==> config.mk <==
export PLATFORM = asap7
export DESIGN_NAME = tone_mixer
export DESIGN_NICKNAME = d
export VERILOG_FILES = /design/src/rtl/tone_mixer_pkg.sv /design/src/rtl/tone_mixer_channel.sv /design/src/rtl/tone_mixer.sv
export SDC_FILE = /design/constraint.sdc
export NUM_CORES = 1
export LEC_CHECK = 0
export BUFFER_PORTS_ARGS = -buffer_cell BUFx4_ASAP7_75t_R
export CAP_MARGIN = 15
export CORE_MARGIN = 2
export CORE_UTILIZATION = 35
export CORNER = TC
export DETAILED_ROUTE_END_ITERATION = 7
export PLACE_DENSITY = 0.53
export SYNTH_ARGS = -nofsm -noshare
export SYNTH_HDL_FRONTEND = slang
export SYNTH_SLANG_ARGS = --single-unit
==> constraint.sdc <==
# times in ps, capacitances in fF
create_clock -name clk -period 350 [get_ports clk]
set_input_delay 105 -clock clk [delete_from_list [all_inputs] [get_ports clk]]
set_output_delay 105 -clock clk [all_outputs]
set_load 2 [all_outputs]
==> src/rtl/tone_mixer_pkg.sv <==
// Shared types and width helpers for the tone mixer.
// Envelope state is only used when TONE_MIXER_ENV_EN is defined.
package tone_mixer_pkg;

    typedef enum logic [1:0] {
        IDLE    = 2'd0,
        ATTACK  = 2'd1,
        SUSTAIN = 2'd2,
        RELEASE = 2'd3
    } env_state_t;

    // $clog2 that never returns 0, so single-entry selects still get a bit.
    function automatic int unsigned clog2_min1(input int unsigned n);
        return (n > 1) ? $clog2(n) : 1;
    endfunction

    // Mix accumulator width: wide enough that NCH full-scale channels cannot overflow.
    function automatic int unsigned mix_width(input int unsigned out_w, input int unsigned nch);
        return out_w + $clog2(nch) + 1;
    endfunction

endpackage

==> src/rtl/tone_mixer_channel.sv <==
// One tone channel: square-wave divider plus amplitude envelope.
// TONE_MIXER_ENV_EN selects the ADSR-style envelope; otherwise amp is a gated constant.
module tone_channel
    import tone_mixer_pkg::*;
#(
    parameter int unsigned DIV_W   = 16,
    parameter int unsigned AMP_W   = 6,
    parameter int unsigned DEF_DIV = 50
) (
    input  logic             clk,
    input  logic             rst_n,
    input  logic             i_tick,
    input  logic             i_switch,
    input  logic             i_wr,
    input  logic [DIV_W-1:0] i_wr_div,
    output logic             o_square,
    output logic [AMP_W-1:0] o_amp,
    output logic             o_active
);

    localparam logic [AMP_W-1:0] AMP_MAX = '1;

    logic [DIV_W-1:0] r_div;
    logic [DIV_W-1:0] r_cnt;
    logic             r_square;
    logic [AMP_W-1:0] r_amp;
    logic             r_active;

    // Half-period divider; a write restarts the waveform from a low phase.
    always_ff @(posedge clk) begin
        if (!rst_n) begin
            r_div    <= DIV_W'(DEF_DIV);
            r_cnt    <= '0;
            r_square <= 1'b0;
        end else if (i_wr) begin
            r_div    <= i_wr_div;
            r_cnt    <= '0;
            r_square <= 1'b0;
        end else if (r_div == '0) begin
            r_cnt    <= '0;
            r_square <= 1'b0;
        end else if (r_cnt == r_div - DIV_W'(1)) begin
            r_cnt    <= '0;
            r_square <= ~r_square;
        end else begin
            r_cnt    <= r_cnt + DIV_W'(1);
        end
    end

`ifdef TONE_MIXER_ENV_EN
    env_state_t       r_state;
    env_state_t       w_state_nxt;
    logic [AMP_W-1:0] w_amp_nxt;

    always_ff @(posedge clk) begin
        if (!rst_n) begin
            r_state  <= IDLE;
            r_amp    <= '0;
            r_active <= 1'b0;
        end else begin
            r_state  <= w_state_nxt;
            r_amp    <= w_amp_nxt;
            r_active <= (w_state_nxt != IDLE);
        end
    end

    // Key changes win over ticks; re-press in RELEASE keeps the current amplitude.
    always_comb begin
        w_state_nxt = r_state;
        w_amp_nxt   = r_amp;
        case (r_state)
            IDLE: begin
                if (i_switch) w_state_nxt = ATTACK;
            end
            ATTACK: begin
                if (!i_switch)               w_state_nxt = RELEASE;
                else if (r_amp == AMP_MAX)   w_state_nxt = SUSTAIN;
                else if (i_tick)             w_amp_nxt   = r_amp + AMP_W'(1);
            end
            SUSTAIN: begin
                if (!i_switch) w_state_nxt = RELEASE;
            end
            RELEASE: begin
                if (i_switch)                w_state_nxt = ATTACK;
                else if (r_amp == '0)        w_state_nxt = IDLE;
                else if (i_tick)             w_amp_nxt   = r_amp - AMP_W'(1);
            end
            default: w_state_nxt = IDLE;
        endcase
    end
`else
    logic w_unused_tick;
    assign w_unused_tick = i_tick;

    always_ff @(posedge clk) begin
        if (!rst_n) begin
            r_amp    <= '0;
            r_active <= 1'b0;
        end else begin
            r_amp    <= i_switch ? AMP_MAX : '0;
            r_active <= i_switch;
        end
    end
`endif

    assign o_square = r_square;
    assign o_amp    = r_amp;
    assign o_active = r_active;

endmodule

==> src/rtl/tone_mixer.sv <==
// Multi-channel tone generator: NCH tone_channel instances, envelope prescaler and saturating mix.
// Define TONE_MIXER_ENV_EN to enable the per-channel envelope and its prescaler.
module tone_mixer
    import tone_mixer_pkg::*;
#(
    parameter int unsigned NCH     = 4,
    parameter int unsigned OUT_W   = 8,
    parameter int unsigned DIV_W   = 16,
    parameter int unsigned AMP_W   = 6,
    parameter int unsigned ENV_DIV = 256,
    parameter int unsigned DEF_DIV = 50
) (
    input  logic                        clk,
    input  logic                        rst_n,
    input  logic [NCH-1:0]              switches,
    input  logic                        wr_en,
    input  logic [clog2_min1(NCH)-1:0]  wr_ch,
    input  logic [DIV_W-1:0]            wr_div,
    output logic [OUT_W-1:0]            combined,
    output logic [NCH-1:0]              active
);

    localparam int unsigned SUM_W = mix_width(OUT_W, NCH);
    localparam int unsigned PRE_W = clog2_min1(ENV_DIV);
    localparam logic [OUT_W-1:0] OUT_MAX = '1;

    logic                 w_tick;
    logic [NCH-1:0]       w_square;
    logic [NCH-1:0]       w_active;
    logic [NCH-1:0]       w_wr;
    logic [AMP_W-1:0]     w_amp [NCH];
    logic [SUM_W-1:0]     w_sum;
    logic [OUT_W-1:0]     r_combined;

`ifdef TONE_MIXER_ENV_EN
    logic [PRE_W-1:0] r_presc;

    assign w_tick = (r_presc == PRE_W'(ENV_DIV - 1));

    always_ff @(posedge clk) begin
        if (!rst_n)      r_presc <= '0;
        else if (w_tick) r_presc <= '0;
        else             r_presc <= r_presc + PRE_W'(1);
    end
`else
    logic [PRE_W-1:0] w_unused_presc;
    assign w_unused_presc = PRE_W'(ENV_DIV - 1);
    assign w_tick         = 1'b0;
`endif

    // Out-of-range channel numbers match no instance, so such writes are dropped.
    for (genvar g = 0; g < NCH; g++) begin : g_ch
        assign w_wr[g] = wr_en && (32'(wr_ch) == 32'(g));

        tone_channel #(
            .DIV_W   (DIV_W),
            .AMP_W   (AMP_W),
            .DEF_DIV (DEF_DIV)
        ) u_ch (
            .clk      (clk),
            .rst_n    (rst_n),
            .i_tick   (w_tick),
            .i_switch (switches[g]),
            .i_wr     (w_wr[g]),
            .i_wr_div (wr_div),
            .o_square (w_square[g]),
            .o_amp    (w_amp[g]),
            .o_active (w_active[g])
        );
    end

    always_comb begin
        w_sum = '0;
        for (int i = 0; i < NCH; i++) begin
            if (w_square[i]) w_sum = w_sum + SUM_W'(w_amp[i]);
        end
    end

    always_ff @(posedge clk) begin
        if (!rst_n)                      r_combined <= '0;
        else if (w_sum > SUM_W'(OUT_MAX)) r_combined <= OUT_MAX;
        else                             r_combined <= OUT_W'(w_sum);
    end

    assign combined = r_combined;
    assign active   = w_active;

endmodule

==> summary.txt, run 1 <==
Outcome
  • Status: complete, but fails checks
  • Failing checks: negative setup slack

Synth
  • Sequential share of the synthesized area: a little over a third
  • Cell Area, Synth: 113 µm²
  • Cell variety after synth: 37
  • Async SR Flop Fraction: 0%
  • Post-Synthesis Cells: 829
  • Yosys reg bits: 141
  • Yosys warns: 1
  • Dominant synthesized flop cell: DFFHQNx1
  • Syn avg cell area: around 0.14 µm²
  • Mapped Nets: 855

Placement
  • Gpl congestion: 0.539
  • Final HPWL from detailed placement: 1600 µm
  • PortBufs: 36

Timing
  • Setup-failing EPs final: 1
  • Tcrit/Tclk final: 100%
  • Maximum clock frequency: 2860 MHz
  • Post-layout min period: 350 ps
  • RSZ-0062 raised after global routing: yes
  • Setup skew after layout: 5.37 ps
  • Final Hold Fails: 0
  • Final hold slack: 46.9 ps
  • Worst Slack Setup Final: -0.189 ps
  • Slew @ Worst Pin: 99.3 ps
  • Post-route setup TNS: -0.189 ps
  • Pins Over Slew Limit: 0
  • Slew HR: 69.0%

Route
  • ANT nets after route: 0
  • DR WL/cell: 1.94 µm
  • TritonRoute pass-1 iters: 4
  • Routed WL: 2110 µm
  • DR vias/cell: 6.72
  • 1st-iter DRT viols: roughly 170
  • DRC Markers: 0
  • Vias: 7297

Clock tree
  • Worst-case clock buffer depth: 2
  • Worst skew pair latency: 86 ps
  • TritonCTS clock tree: done
  • CTS Sinks: 141
  • Clock Pin Slew Worst Setup and Hold Paths: 15 ps
  • CTS Buf Count: 17
  • Htree depth: 4
  • Root buf cell: BUFx4
  • Number of buffers inserted by hold repair at cts: 0

GRT
  • Pin count of the biggest net entering global routing: 38
  • GRT Total Usage: around 5.3%
  • M4 usage: about 1.2%
  • First-pass GRT wire length: between 3000 and 4000 µm
  • Vias in the first global route: 6682
  • Remaining Overflow, GRT: 0
  • GR Layer Usage M2: 13.0%
  • GR peak layer: M2
  • M3 Usage GRT: 10.2%

Floorplan
  • CORE AREA: 314 µm²
  • # rows: 65
  • Ports: 37
  • Starting Density: 36.0%
  • Height of the die: 22.0 µm
  • Die footprint: 482 µm²
  • Die X: about 22 µm

Power and ir drop
  • Cell Pwr Density: roughly 8600 nW/µm²
  • Lkg Pwr: around 130 nW
  • Max VDD drop: 3130 µV

Setup path
  • R2R Setup Slk: -0.2 ps
  • Crit path capture type: register
  • Startpoint types: register
  • R2R cell count: 8
  • CP required: 430 ps
  • Setup Crit Path Kind: reg -> reg
  • Crit path DAT: 430 ps
  • Crit-path max FO: 6

Final layout
  • Share of layout cells above drive strength 1: 42.5%
  • Final #Nets: 970
  • Ant diodes: 0
  • Layout area overhead: 17.0%

Min path
  • Hold Crit Depth: 2
  • Hold Crit Class: in -> reg

Run
  • Total of max-cap violations: 0
[Yosys cell counts, types with 3 or more instances]
cell / n / area, µm²
OAI21x1: 16 / 1.87
AND2x2: 23 / 2.01
NAND2x1: 112 / 9.80
INVx1: 40 / 1.75
BUFx3: 6 / 0.525
DFFHQNx1: 141 / 41.1
BUFx6f: 4 / 0.583
NOR3x1: 3 / 0.481
OR4x1: 19 / 1.94
OA211x2: 59 / 6.88
AND5x1: 6 / 0.700
OA21x2: 6 / 0.612
XNOR2x2: 78 / 12.5
OR2x2: 19 / 1.66
AO221x1: 3 / 0.437
XOR2x2: 27 / 4.33
BUFx2: 42 / 3.06
AOI21x1: 11 / 1.28
AND3x1: 84 / 7.35
OR3x1: 31 / 2.71
OR5x1: 10 / 1.17
AND5x2: 3 / 0.875
AND4x1: 25 / 2.55
AO21x1: 24 / 2.10
NAND3x1: 7 / 1.12
NOR2x1: 17 / 1.49
[metrics by stage]
stage	total power [mW]	utilization, %	instances	cell area [µm²]	setup WS (ps)
after floorplan	0.638	-	829	113	-25.7
after global placement	0.672	40.1	1047	126	-6.67
after detailed placement	0.672	40.1	1047	126	-8.60
after CTS	1.14	42.0	1084	132	-5.68
after global routing	1.16	42.1	1086	132	-10.2
final	1.13	42.1	1086	132	-0.189
[cell type report]
type | instances | area [µm²]
Clock buffer | 23 | 4.56
Clock inverter | 8 | 0.612
Fill cell | 1547 | 182
Inverter | 40 | 1.75
Multi-Input combinational cell | 595 | 66.3
Sequential cell | 141 | 41.1
Tap cell | 130 | 3.79
Timing Repair Buffer | 149 | 14.0
[final timing paths]
check / start / end
worst max-delay path: g_ch[0].u_ch.r_div[3]$_SDFFE_PN0P_ / g_ch[0].u_ch.r_cnt[15]$_SDFF_PP0_
worst max register to register: g_ch[0].u_ch.r_div[3]$_SDFFE_PN0P_ / g_ch[0].u_ch.r_cnt[15]$_SDFF_PP0_
worst min register to register: g_ch[1].u_ch.r_cnt[8]$_SDFF_PP0_ / g_ch[1].u_ch.r_cnt[9]$_SDFF_PP0_
worst min-delay path: switches[0] / g_ch[0].u_ch.o_amp[4]$_SDFF_PN0_
[where the power goes]
part	switching [mW]	internal, mW	total (mW)
registers	0.0118	0.497	0.509
clock network	0.194	0.276	0.471
logic	0.0664	0.0840	0.151
[layout by cell type, fill, tap and decap left out, types with 2 or more instances in the layout]
cell type,netlist,final
AOI21x1,11,11
XOR2x2,27,27
AND3x1,84,84
OA211x2,59,59
BUFx10,0,18
NOR2x1,17,17
OR4x1,19,19
NAND3x1,7,7
INVx1,40,40
AND5x2,3,5
NAND2x1,112,112
AND4x1,25,24
DFFHQNx1,141,141
AND2x2,23,20
OA21x2,6,6
XNOR2x2,78,78
INVx3,0,7
BUFx4f,2,3
AND4x2,1,2
OR3x1,31,31
NOR3x1,3,3
OR5x1,10,9
OR2x2,19,19
AND5x1,6,4
BUFx3,6,106
AO221x1,3,3
AND2x4,2,6
AO21x1,24,24
BUFx4,0,37
OAI21x1,16,16
BUFx6f,4,7
[repair_timing]
| action | CTS | global route |
|---|---|---|
| setup buffers | 5 | 2 |
| endpoints found under the setup margin | 14 | 31 |
| pin swaps | 7 | 7 |
| gates resized for setup | 4 | 1 |
| cloned | 1 | 0 |
[per-layer routing]
metal | vias up | routed length (µm)
M1 | 3094 | -
M2 | 3989 | 984
M3 | 167 | 1000
M4 | 47 | 67
M5 | 0 | 53
M6 | 0 | 0
M7 | - | 0
[registers in the layout, indices dropped and copies added (netlist names)]
name / cells
combined: 5
g_ch.u_ch.o_square: 4
g_ch.u_ch.r_cnt: 64
g_ch.u_ch.o_amp: 4
g_ch.u_ch.r_div: 64
[worst max-delay path, stage by stage, from the launching register on]
cell	delay [ps]
DFFHQNx1	56
BUFx3	24
AND4x1	33
XNOR2x2	36
OR4x1	38
OR4x1	37
OR5x2	68
AND2x4	31
AND2x4	19
[logic make-up (layout without fill, tap and decap cells)]
kind of cell	Yosys count	count (layout)	share of synthesized area [%]
AO/OA/AOI/OAI	123	123	12.3
XOR/XNOR	107	107	15.2
adder cells (fa/ha/maj)	1	1	0.181
buffers and inverters	94	220	5.45
flip-flops	141	141	36.4
AND/OR/NAND/NOR	363	364	30.4
Note: power is estimated with default switching activity, not from simulation.
==> run 2, diff against run 1 <==
--- a/config.mk
+++ b/config.mk
@@ -7,11 +7,13 @@
 export LEC_CHECK = 0
 export BUFFER_PORTS_ARGS = -buffer_cell BUFx4_ASAP7_75t_R
 export CAP_MARGIN = 15
+export CELL_PAD_IN_SITES_DETAIL_PLACEMENT = 1
+export CELL_PAD_IN_SITES_GLOBAL_PLACEMENT = 2
 export CORE_MARGIN = 2
 export CORE_UTILIZATION = 35
 export CORNER = TC
 export DETAILED_ROUTE_END_ITERATION = 7
-export PLACE_DENSITY = 0.53
+export PLACE_DENSITY = 0.72
 export SYNTH_ARGS = -nofsm -noshare
 export SYNTH_HDL_FRONTEND = slang
 export SYNTH_SLANG_ARGS = --single-unit
==> run 2 against run 1 <==
The flow still finishes with violations (negative setup slack); core utilization grew 0.17 points; highest routed layer unchanged; critical path type unchanged; maximum frequency shrank 0.89%; die area is the same.
==> summary.txt, run 2 (same netlist as run 1, synthesis figures left out) <==
Outcome
  • Status: complete, but fails checks (unchanged)
  • Failing checks: negative setup slack (unchanged)

Min path
  • Hold Crit Depth: 2 (unchanged)
  • Worst hold path endpoint: g_ch[2].u_ch.o_amp[4]$_SDFF_PN0_ (was g_ch[0].u_ch.o_amp[4]$_SDFF_PN0_)
  • Hold Crit Class: in -> reg (unchanged)
  • Hold path startpoint: switches[2] (was switches[0])

Final layout
  • Leading cell type in the layout, fill and taps excluded: DFFHQNx1 (unchanged)
  • Most frequent cells in the layout: 141 x DFFHQNx1, 112 x NAND2x1, 101 x BUFx3 (was 141 x DFFHQNx1, 112 x NAND2x1, 106 x BUFx3)
  • Non-Filler Instances: 1083 (was 1086)
  • Layout area overhead: 17.5% (was 17.0%)
  • Share of layout cells above drive strength 1: 42.2% (was 42.5%)
  • Final #Nets: 966 (was 970)
  • Util after Layout: 42.3% (was 42.1%)
  • Ant diodes: 0 (unchanged)

Route
  • Vias: 7470 (was 7297)
  • 1st-iter DRT viols: 182 (was 173)
  • DRC Markers: 0 (unchanged)
  • ANT nets after route: 0 (unchanged)
  • Routed WL: 2230 µm (was 2110 µm)
  • DR vias/cell: 6.90 (was 6.72)
  • DR WL/cell: 2.06 µm (was 1.94 µm)
  • TritonRoute pass-1 iters: 4 (unchanged)

Setup path
  • Crit path capture type: register (unchanged)
  • Crit path cell chain: AND5x2, AND4x1, XNOR2x2, OR5x1, OR5x1, AND2x4, AND2x4 (was BUFx3, AND4x1, XNOR2x2, OR4x1, OR4x1, OR5x2, AND2x4, AND2x4)
  • Critical path's top delay family: simple AND/OR/NAND/NOR gates (unchanged)
  • Crit-path max FO: 6 (unchanged)
  • Crit path DAT: 432 ps (was 430 ps)
  • CP required: 429 ps (was 430 ps)
  • R2R cell count: 7 (was 8)
  • R2R Setup Slk: -3 ps (was -0.2 ps)
  • FF-to-FF Start: g_ch[0].u_ch.r_div[3]$_SDFFE_PN0P_ (unchanged)
  • Setup Crit Path Kind: reg -> reg (unchanged)
  • Worst path max stage delay: 66 ps (was 68 ps)
  • Reg2Reg Capture Point: g_ch[0].u_ch.r_cnt[15]$_SDFF_PP0_ (unchanged)
  • Buf/Inv on CP: 0 (was 1)
  • CP max-delay cell: OR5x1 (was OR5x2)
  • Startpoint types: register (unchanged)

Timing
  • Tcrit/Tclk final: 101% (was 100%)
  • Maximum clock frequency: 2830 MHz (was 2860 MHz)
  • Slew HR: 67.6% (was 69.0%)
  • RSZ-0062 raised after global routing: yes (unchanged)
  • Setup-failing EPs final: 13 (was 1)
  • Worst Slack Setup Final: -3.35 ps (was -0.189 ps)
  • Final hold slack: 45.3 ps (was 46.9 ps)
  • Post-route setup TNS: -15.0 ps (was -0.189 ps)
  • Slew @ Worst Pin: 104 ps (was 99.3 ps)
  • Pins Over Slew Limit: 0 (unchanged)
  • Setup skew after layout: 5.64 ps (was 5.37 ps)
  • Final Hold Fails: 0 (unchanged)
  • Post-layout min period: 353 ps (was 350 ps)

Floorplan
  • Die footprint: 482 µm² (unchanged)
  • Starting Density: 36.0% (unchanged)
  • Ports: 37 (unchanged)
  • Height of the die: 22.0 µm (unchanged)
  • Die X: 22.0 µm (unchanged)
  • CORE AREA: 314 µm² (unchanged)
  • # rows: 65 (unchanged)

Clock tree
  • TritonCTS clock tree: done (unchanged)
  • Worst-case clock buffer depth: 2 (unchanged)
  • Number of buffers inserted by hold repair at cts: 0 (unchanged)
  • Root buf cell: BUFx4 (unchanged)
  • Worst skew pair latency: 86 ps (about the same)
  • Clock Pin Slew Worst Setup and Hold Paths: 16 ps (was 15 ps)
  • Htree depth: 4 (unchanged)
  • CTS Sinks: 141 (unchanged)
  • CTS Buf Count: 17 (unchanged)

Placement
  • Gpl congestion: 0.536 (was 0.539)
  • Cells after DPL: 1042 (was 1047)
  • Final HPWL from detailed placement: 1680 µm (was 1600 µm)
  • PortBufs: 36 (unchanged)

Power and ir drop
  • Cell Pwr Density: 9040 nW/µm² (was 8550 nW/µm²)
  • Max VDD drop: 3160 µV (was 3130 µV)
  • Lkg Pwr: 135 nW (about the same)
  • Power Total: 1.20 mW (was 1.13 mW)

GRT
  • GRT Total Usage: 5.68% (was 5.33%)
  • First-pass GRT wire length: 3530 µm (was 3320 µm)
  • Vias in the first global route: 7053 (was 6682)
  • Pin count of the biggest net entering global routing: 44 (was 38)
  • Remaining Overflow, GRT: 0 (unchanged)

Run
  • Total of max-cap violations: 0 (unchanged)
==> run 2: changes by cell type in the layout (fill, tap and decap cells not counted) <==
cell,delta
BUFx3,-5
BUFx24,+2
INVx3,-2
AND2x2,+1
BUFx10,+1
BUFx2,+1
INVx5,-1
OR5x1,+1
OR5x2,-1
==> run 2: worst max-delay path by stage <==
stage	endpoint	cells past startpoint	from	slack [ps]
2_1_floorplan	g_ch[0].u_ch.r_cnt[15]$_SDFF_PP0_	10	g_ch[0].u_ch.r_div[0]$_SDFFE_PN0P_	-26
3_5_place_dp	g_ch[3].u_ch.o_square$_SDFFE_PP0P_	8	g_ch[3].u_ch.r_div[3]$_SDFFE_PN0P_	-10
5_1_grt	g_ch[3].u_ch.o_square$_SDFFE_PP0P_	8	g_ch[3].u_ch.r_div[1]$_SDFFE_PN1P_	-13
6_report	g_ch[0].u_ch.r_cnt[15]$_SDFF_PP0_	7	g_ch[0].u_ch.r_div[3]$_SDFFE_PN0P_	-3
4_1_cts	g_ch[3].u_ch.o_square$_SDFFE_PP0P_	9	g_ch[3].u_ch.r_div[3]$_SDFFE_PN0P_	-8
3_3_place_gp	g_ch[3].u_ch.o_square$_SDFFE_PP0P_	8	g_ch[3].u_ch.r_div[2]$_SDFFE_PN0P_	-7
==> run 2: through the flow <==
stage / setup WS [ps] / area [µm²]
final: -3.35 / 133
after global routing: -12.9 / 133
after CTS: -8.25 / 132
after detailed placement: -9.73 / 126
after global placement: -6.64 / 126
after floorplan: -25.7 / 113
==> run 2: worst reg2reg max path, stage by stage (launching register included) <==
cell      delay (ps)
DFFHQNx1          57
AND5x2            51
AND4x1            37
XNOR2x2           36
OR5x1             46
OR5x1             66
AND2x4            35
AND2x4            20
==> run 2: cell type report <==
cell class                      count  area (µm²)
Clock buffer                       27        5.72
Clock inverter                      5       0.365
Fill cell                        1878         181
Inverter                           40        1.75
Multi-Input combinational cell    596        66.4
Sequential cell                   141        41.1
Tap cell                          130        3.79
Timing Repair Buffer              144        13.5
==> run 2: metal layers <==
metal | global-route usage (%) | wire length, µm | vias up
M1 | - | - | 3090
M2 | 13.4 | 1020 | 4171
M3 | 11.0 | 1070 | 157
M4 | 1.36 | 71 | 52
M5 | 1.81 | 71 | 0
M6 | 0 | 0 | 0
M7 | 0 | 0 | -
==> run 2: repair_timing <==
action                     in CTS  in global routing
pin swaps                      14                  8
resized for setup               2                  1
cloned                          1                  1
hold endpoints to repair        0                  0
setup endpoints to repair      15                 36
setup buffers                   6                  1
==> run 2: power by group <==
part | switching [mW] | internal [mW] | total [mW] | leakage, nW
clock | 0.196 | 0.344 | 0.540 | 8.96
sequential | 0.0118 | 0.497 | 0.509 | 31.1
combinational | 0.0673 | 0.0832 | 0.151 | 95.4
==> run 3, diff against run 2 <==
==> constraint.sdc (replaced) <==
# times in ps, capacitances in fF
create_clock -name clk -period 350 [get_ports clk]
set_input_delay 0 -clock clk [delete_from_list [all_inputs] [get_ports clk]]
set_output_delay 0 -clock clk [all_outputs]
set_load 2 [all_outputs]
==> run 3 against run 2 <==
The run still ends with negative setup slack unresolved; sequential power hardly changed; global-route usage up 0.48 points; cell area is 4.5% higher; total power is 1.6% lower; setup slack lost 1.9 ps; register-to-register slack worse by 2 ps; critical path depth unchanged; critical path type unchanged.
==> summary.txt, run 3 (same netlist as run 1, synthesis figures left out) <==
Timing
  • Setup-failing EPs final: 20 (was 13)
  • RSZ-0062 raised after global routing: yes (unchanged)
  • Slew @ Worst Pin: 105 ps (was 104 ps)
  • Tcrit/Tclk final: 101% (about the same)
  • Worst Slack Setup Final: -5.24 ps (was -3.35 ps)
  • Final Hold Fails: 0 (unchanged)
  • Pins Over Slew Limit: 0 (unchanged)
  • Final hold slack: 9.37 ps (was 45.3 ps)
  • Slew HR: 67.1% (was 67.6%)
  • Setup skew after layout: 5.86 ps (was 5.64 ps)
  • Post-layout min period: 355 ps (was 353 ps)
  • Maximum clock frequency: 2810 MHz (was 2830 MHz)

Clock tree
  • Worst skew pair latency: 86 ps (about the same)
  • Root buf cell: BUFx4 (unchanged)
  • TritonCTS clock tree: done (unchanged)
  • Htree depth: 4 (unchanged)
  • Worst-case clock buffer depth: 2 (unchanged)
  • Clock Pin Slew Worst Setup and Hold Paths: 17 ps (was 16 ps)
  • CTS Sinks: 141 (unchanged)
  • CTS Buf Count: 17 (unchanged)

Final layout
  • Layout area overhead: 22.8% (was 17.5%)
  • # fillers: 1979 (was 1878)
  • Share of layout cells above drive strength 1: 47.2% (was 42.2%)
  • Util after Layout: 44.2% (was 42.3%)
  • Final #Nets: 1055 (was 966)
  • Non-Filler Instances: 1172 (was 1083)
  • Most frequent cells in the layout: 141 x DFFHQNx1, 112 x NAND2x1, 107 x BUFx3 (was 141 x DFFHQNx1, 112 x NAND2x1, 101 x BUFx3)
  • Leading cell type in the layout, fill and taps excluded: DFFHQNx1 (unchanged)
  • Ant diodes: 0 (unchanged)
  • Fin area: 139 µm² (was 133 µm²)

Placement
  • Placed cell areas: 125 µm² (was 126 µm²)
  • Gpl congestion: 0.539 (was 0.536)
  • Final HPWL from detailed placement: 1690 µm (was 1680 µm)
  • Cells after DPL: 1043 (was 1042)
  • PortBufs: 36 (unchanged)

Outcome
  • Status: complete, but fails checks (unchanged)
  • Failing checks: negative setup slack (unchanged)

Route
  • 1st-iter DRT viols: 174 (was 182)
  • TritonRoute pass-1 iters: 6 (was 4)
  • ANT nets after route: 0 (unchanged)
  • Routed WL: 2410 µm (was 2230 µm)
  • Vias: 8024 (was 7470)
  • DR WL/cell: 2.06 µm (about the same)
  • DRC Markers: 0 (unchanged)
  • DR vias/cell: 6.85 (was 6.90)

Power and ir drop
  • Seq pwr share: 43.1% (was 42.4%)
  • Power Total: 1.18 mW (was 1.20 mW)
  • Cell Int Power: 0.886 mW (was 0.924 mW)
  • Combinational power share: 14.2% (was 12.6%)
  • Clock share of power: 42.7% (was 45.0%)
  • Max VDD drop: 2980 µV (was 3160 µV)
  • Switching pwr: 0.293 mW (was 0.275 mW)
  • Switch share: 24.9% (was 22.9%)
  • Lkg Pwr: 142 nW (was 135 nW)
  • Cell Pwr Density: 8510 nW/µm² (was 9040 nW/µm²)

Setup path
  • Crit-path max FO: 6 (unchanged)
  • Startpoint types: register (unchanged)
  • Crit path DAT: 434 ps (was 432 ps)
  • R2R cell count: 7 (unchanged)
  • Setup Crit Path Kind: reg -> reg (unchanged)
  • Reg2Reg Capture Point: g_ch[0].u_ch.r_cnt[3]$_SDFF_PP0_ (was g_ch[0].u_ch.r_cnt[15]$_SDFF_PP0_)
  • CP required: 429 ps (about the same)
  • FF-to-FF Start: g_ch[0].u_ch.r_div[2]$_SDFFE_PN0P_ (was g_ch[0].u_ch.r_div[3]$_SDFFE_PN0P_)
  • R2R Setup Slk: -5 ps (was -3 ps)
  • Crit path capture type: register (unchanged)

Floorplan
  • # rows: 65 (unchanged)
  • Starting Density: 36.0% (unchanged)
  • Die footprint: 482 µm² (unchanged)
  • CORE AREA: 314 µm² (unchanged)
  • Die X: 22.0 µm (unchanged)
  • Ports: 37 (unchanged)
  • Height of the die: 22.0 µm (unchanged)

GRT
  • Pin count of the biggest net entering global routing: 44 (unchanged)
  • GRT Total Usage: 6.16% (was 5.68%)
  • First-pass GRT wire length: 3860 µm (was 3530 µm)
  • Remaining Overflow, GRT: 0 (unchanged)
  • Vias in the first global route: 7727 (was 7053)

Min path
  • Worst hold path endpoint: g_ch[3].u_ch.o_amp[4]$_SDFF_PN0_ (was g_ch[2].u_ch.o_amp[4]$_SDFF_PN0_)
  • Hold Crit Depth: 6 (was 2)
  • Hold path startpoint: switches[3] (was switches[2])
  • Hold Crit Class: in -> reg (unchanged)

Run
  • Total of max-cap violations: 0 (unchanged)
## run 3: changes by cell type in the layout (fill, tap and decap cells not counted), sizes merged
| cell | delta |
|---|---|
| AND2 | -1 |
| INV | +4 |
| BUF | +86 |
## run 3: repair_timing
| action | CTS | global route |
|---|---|---|
| endpoints found under the hold margin | 68 | 1 |
| hold buffers | 85 | 1 |
| gates cloned | 1 | 0 |
| setup buffers | 2 | 8 |
| endpoints found under the setup margin | 15 | 45 |
| pin swaps | 0 | 18 |
| gates resized for setup | 2 | 6 |
## run 3: final cells by class
class / instances / area, µm² / share of cell area, %
clock buffer: 23 / 4.74 / 3.42
timing repair buffer: 234 / 20.0 / 14.5
sequential: 141 / 41.1 / 29.7
tap: 130 / 3.79 / 2.74
inverter: 40 / 1.75 / 1.26
clock inverter: 9 / 0.831 / 0.600
multi-input combinational: 595 / 66.3 / 47.9
## run 3: worst max-delay path: stages (launching register included)
cell	delay [ps]
DFFHQNx1	66
AND5x2	46
AND4x1	35
XNOR2x2	36
OR5x1	46
OR5x1	65
AND2x4	34
AND3x1	18
## run 3: worst max-delay path by stage
| stage | cells past startpoint | end | startpoint | slack (ps) |
|---|---|---|---|---|
| 2_1_floorplan | 10 | g_ch[0].u_ch.r_cnt[15]$_SDFF_PP0_ | g_ch[0].u_ch.r_div[0]$_SDFFE_PN0P_ | -26 |
| 3_3_place_gp | 7 | g_ch[3].u_ch.o_square$_SDFFE_PP0P_ | g_ch[3].u_ch.r_div[2]$_SDFFE_PN0P_ | -5 |
| 3_5_place_dp | 7 | g_ch[3].u_ch.o_square$_SDFFE_PP0P_ | g_ch[3].u_ch.r_div[2]$_SDFFE_PN0P_ | -6 |
| 4_1_cts | 8 | g_ch[3].u_ch.o_square$_SDFFE_PP0P_ | g_ch[3].u_ch.r_div[3]$_SDFFE_PN0P_ | -6 |
| 5_1_grt | 7 | g_ch[0].u_ch.r_cnt[15]$_SDFF_PP0_ | g_ch[0].u_ch.r_div[2]$_SDFFE_PN0P_ | -14 |
| 6_report | 7 | g_ch[0].u_ch.r_cnt[3]$_SDFF_PP0_ | g_ch[0].u_ch.r_div[2]$_SDFFE_PN0P_ | -5 |
## run 3: power groups by stage
stage / clock (mW) / combinational (mW) / sequential [mW]
final: 0.503 / 0.168 / 0.509
after global routing: 0.525 / 0.176 / 0.509
after global placement: 0 / 0.148 / 0.524
after floorplan: 0 / 0.109 / 0.529
after CTS: 0.510 / 0.165 / 0.509
after detailed placement: 0 / 0.149 / 0.524
## run 3: layer usage
| layer | track usage, % | wire length [µm] | up-vias |
|---|---|---|---|
| M7 | 0 | 0 | - |
| M6 | 0 | 0 | 0 |
| M5 | 1.68 | 65 | 0 |
| M4 | 1.37 | 68 | 57 |
| M3 | 12.5 | 1200 | 179 |
| M2 | 14.2 | 1080 | 4522 |
| M1 | - | - | 3266 |
## run 3: stage by stage
step	TNS [ps]	setup WS, ps
2_1_floorplan	-588	-25.7
3_3_place_gp	-4.72	-4.72
3_5_place_dp	-6.47	-6.47
4_1_cts	-38.5	-5.78
5_1_grt	-259	-14.3
6_report	-61.6	-5.24
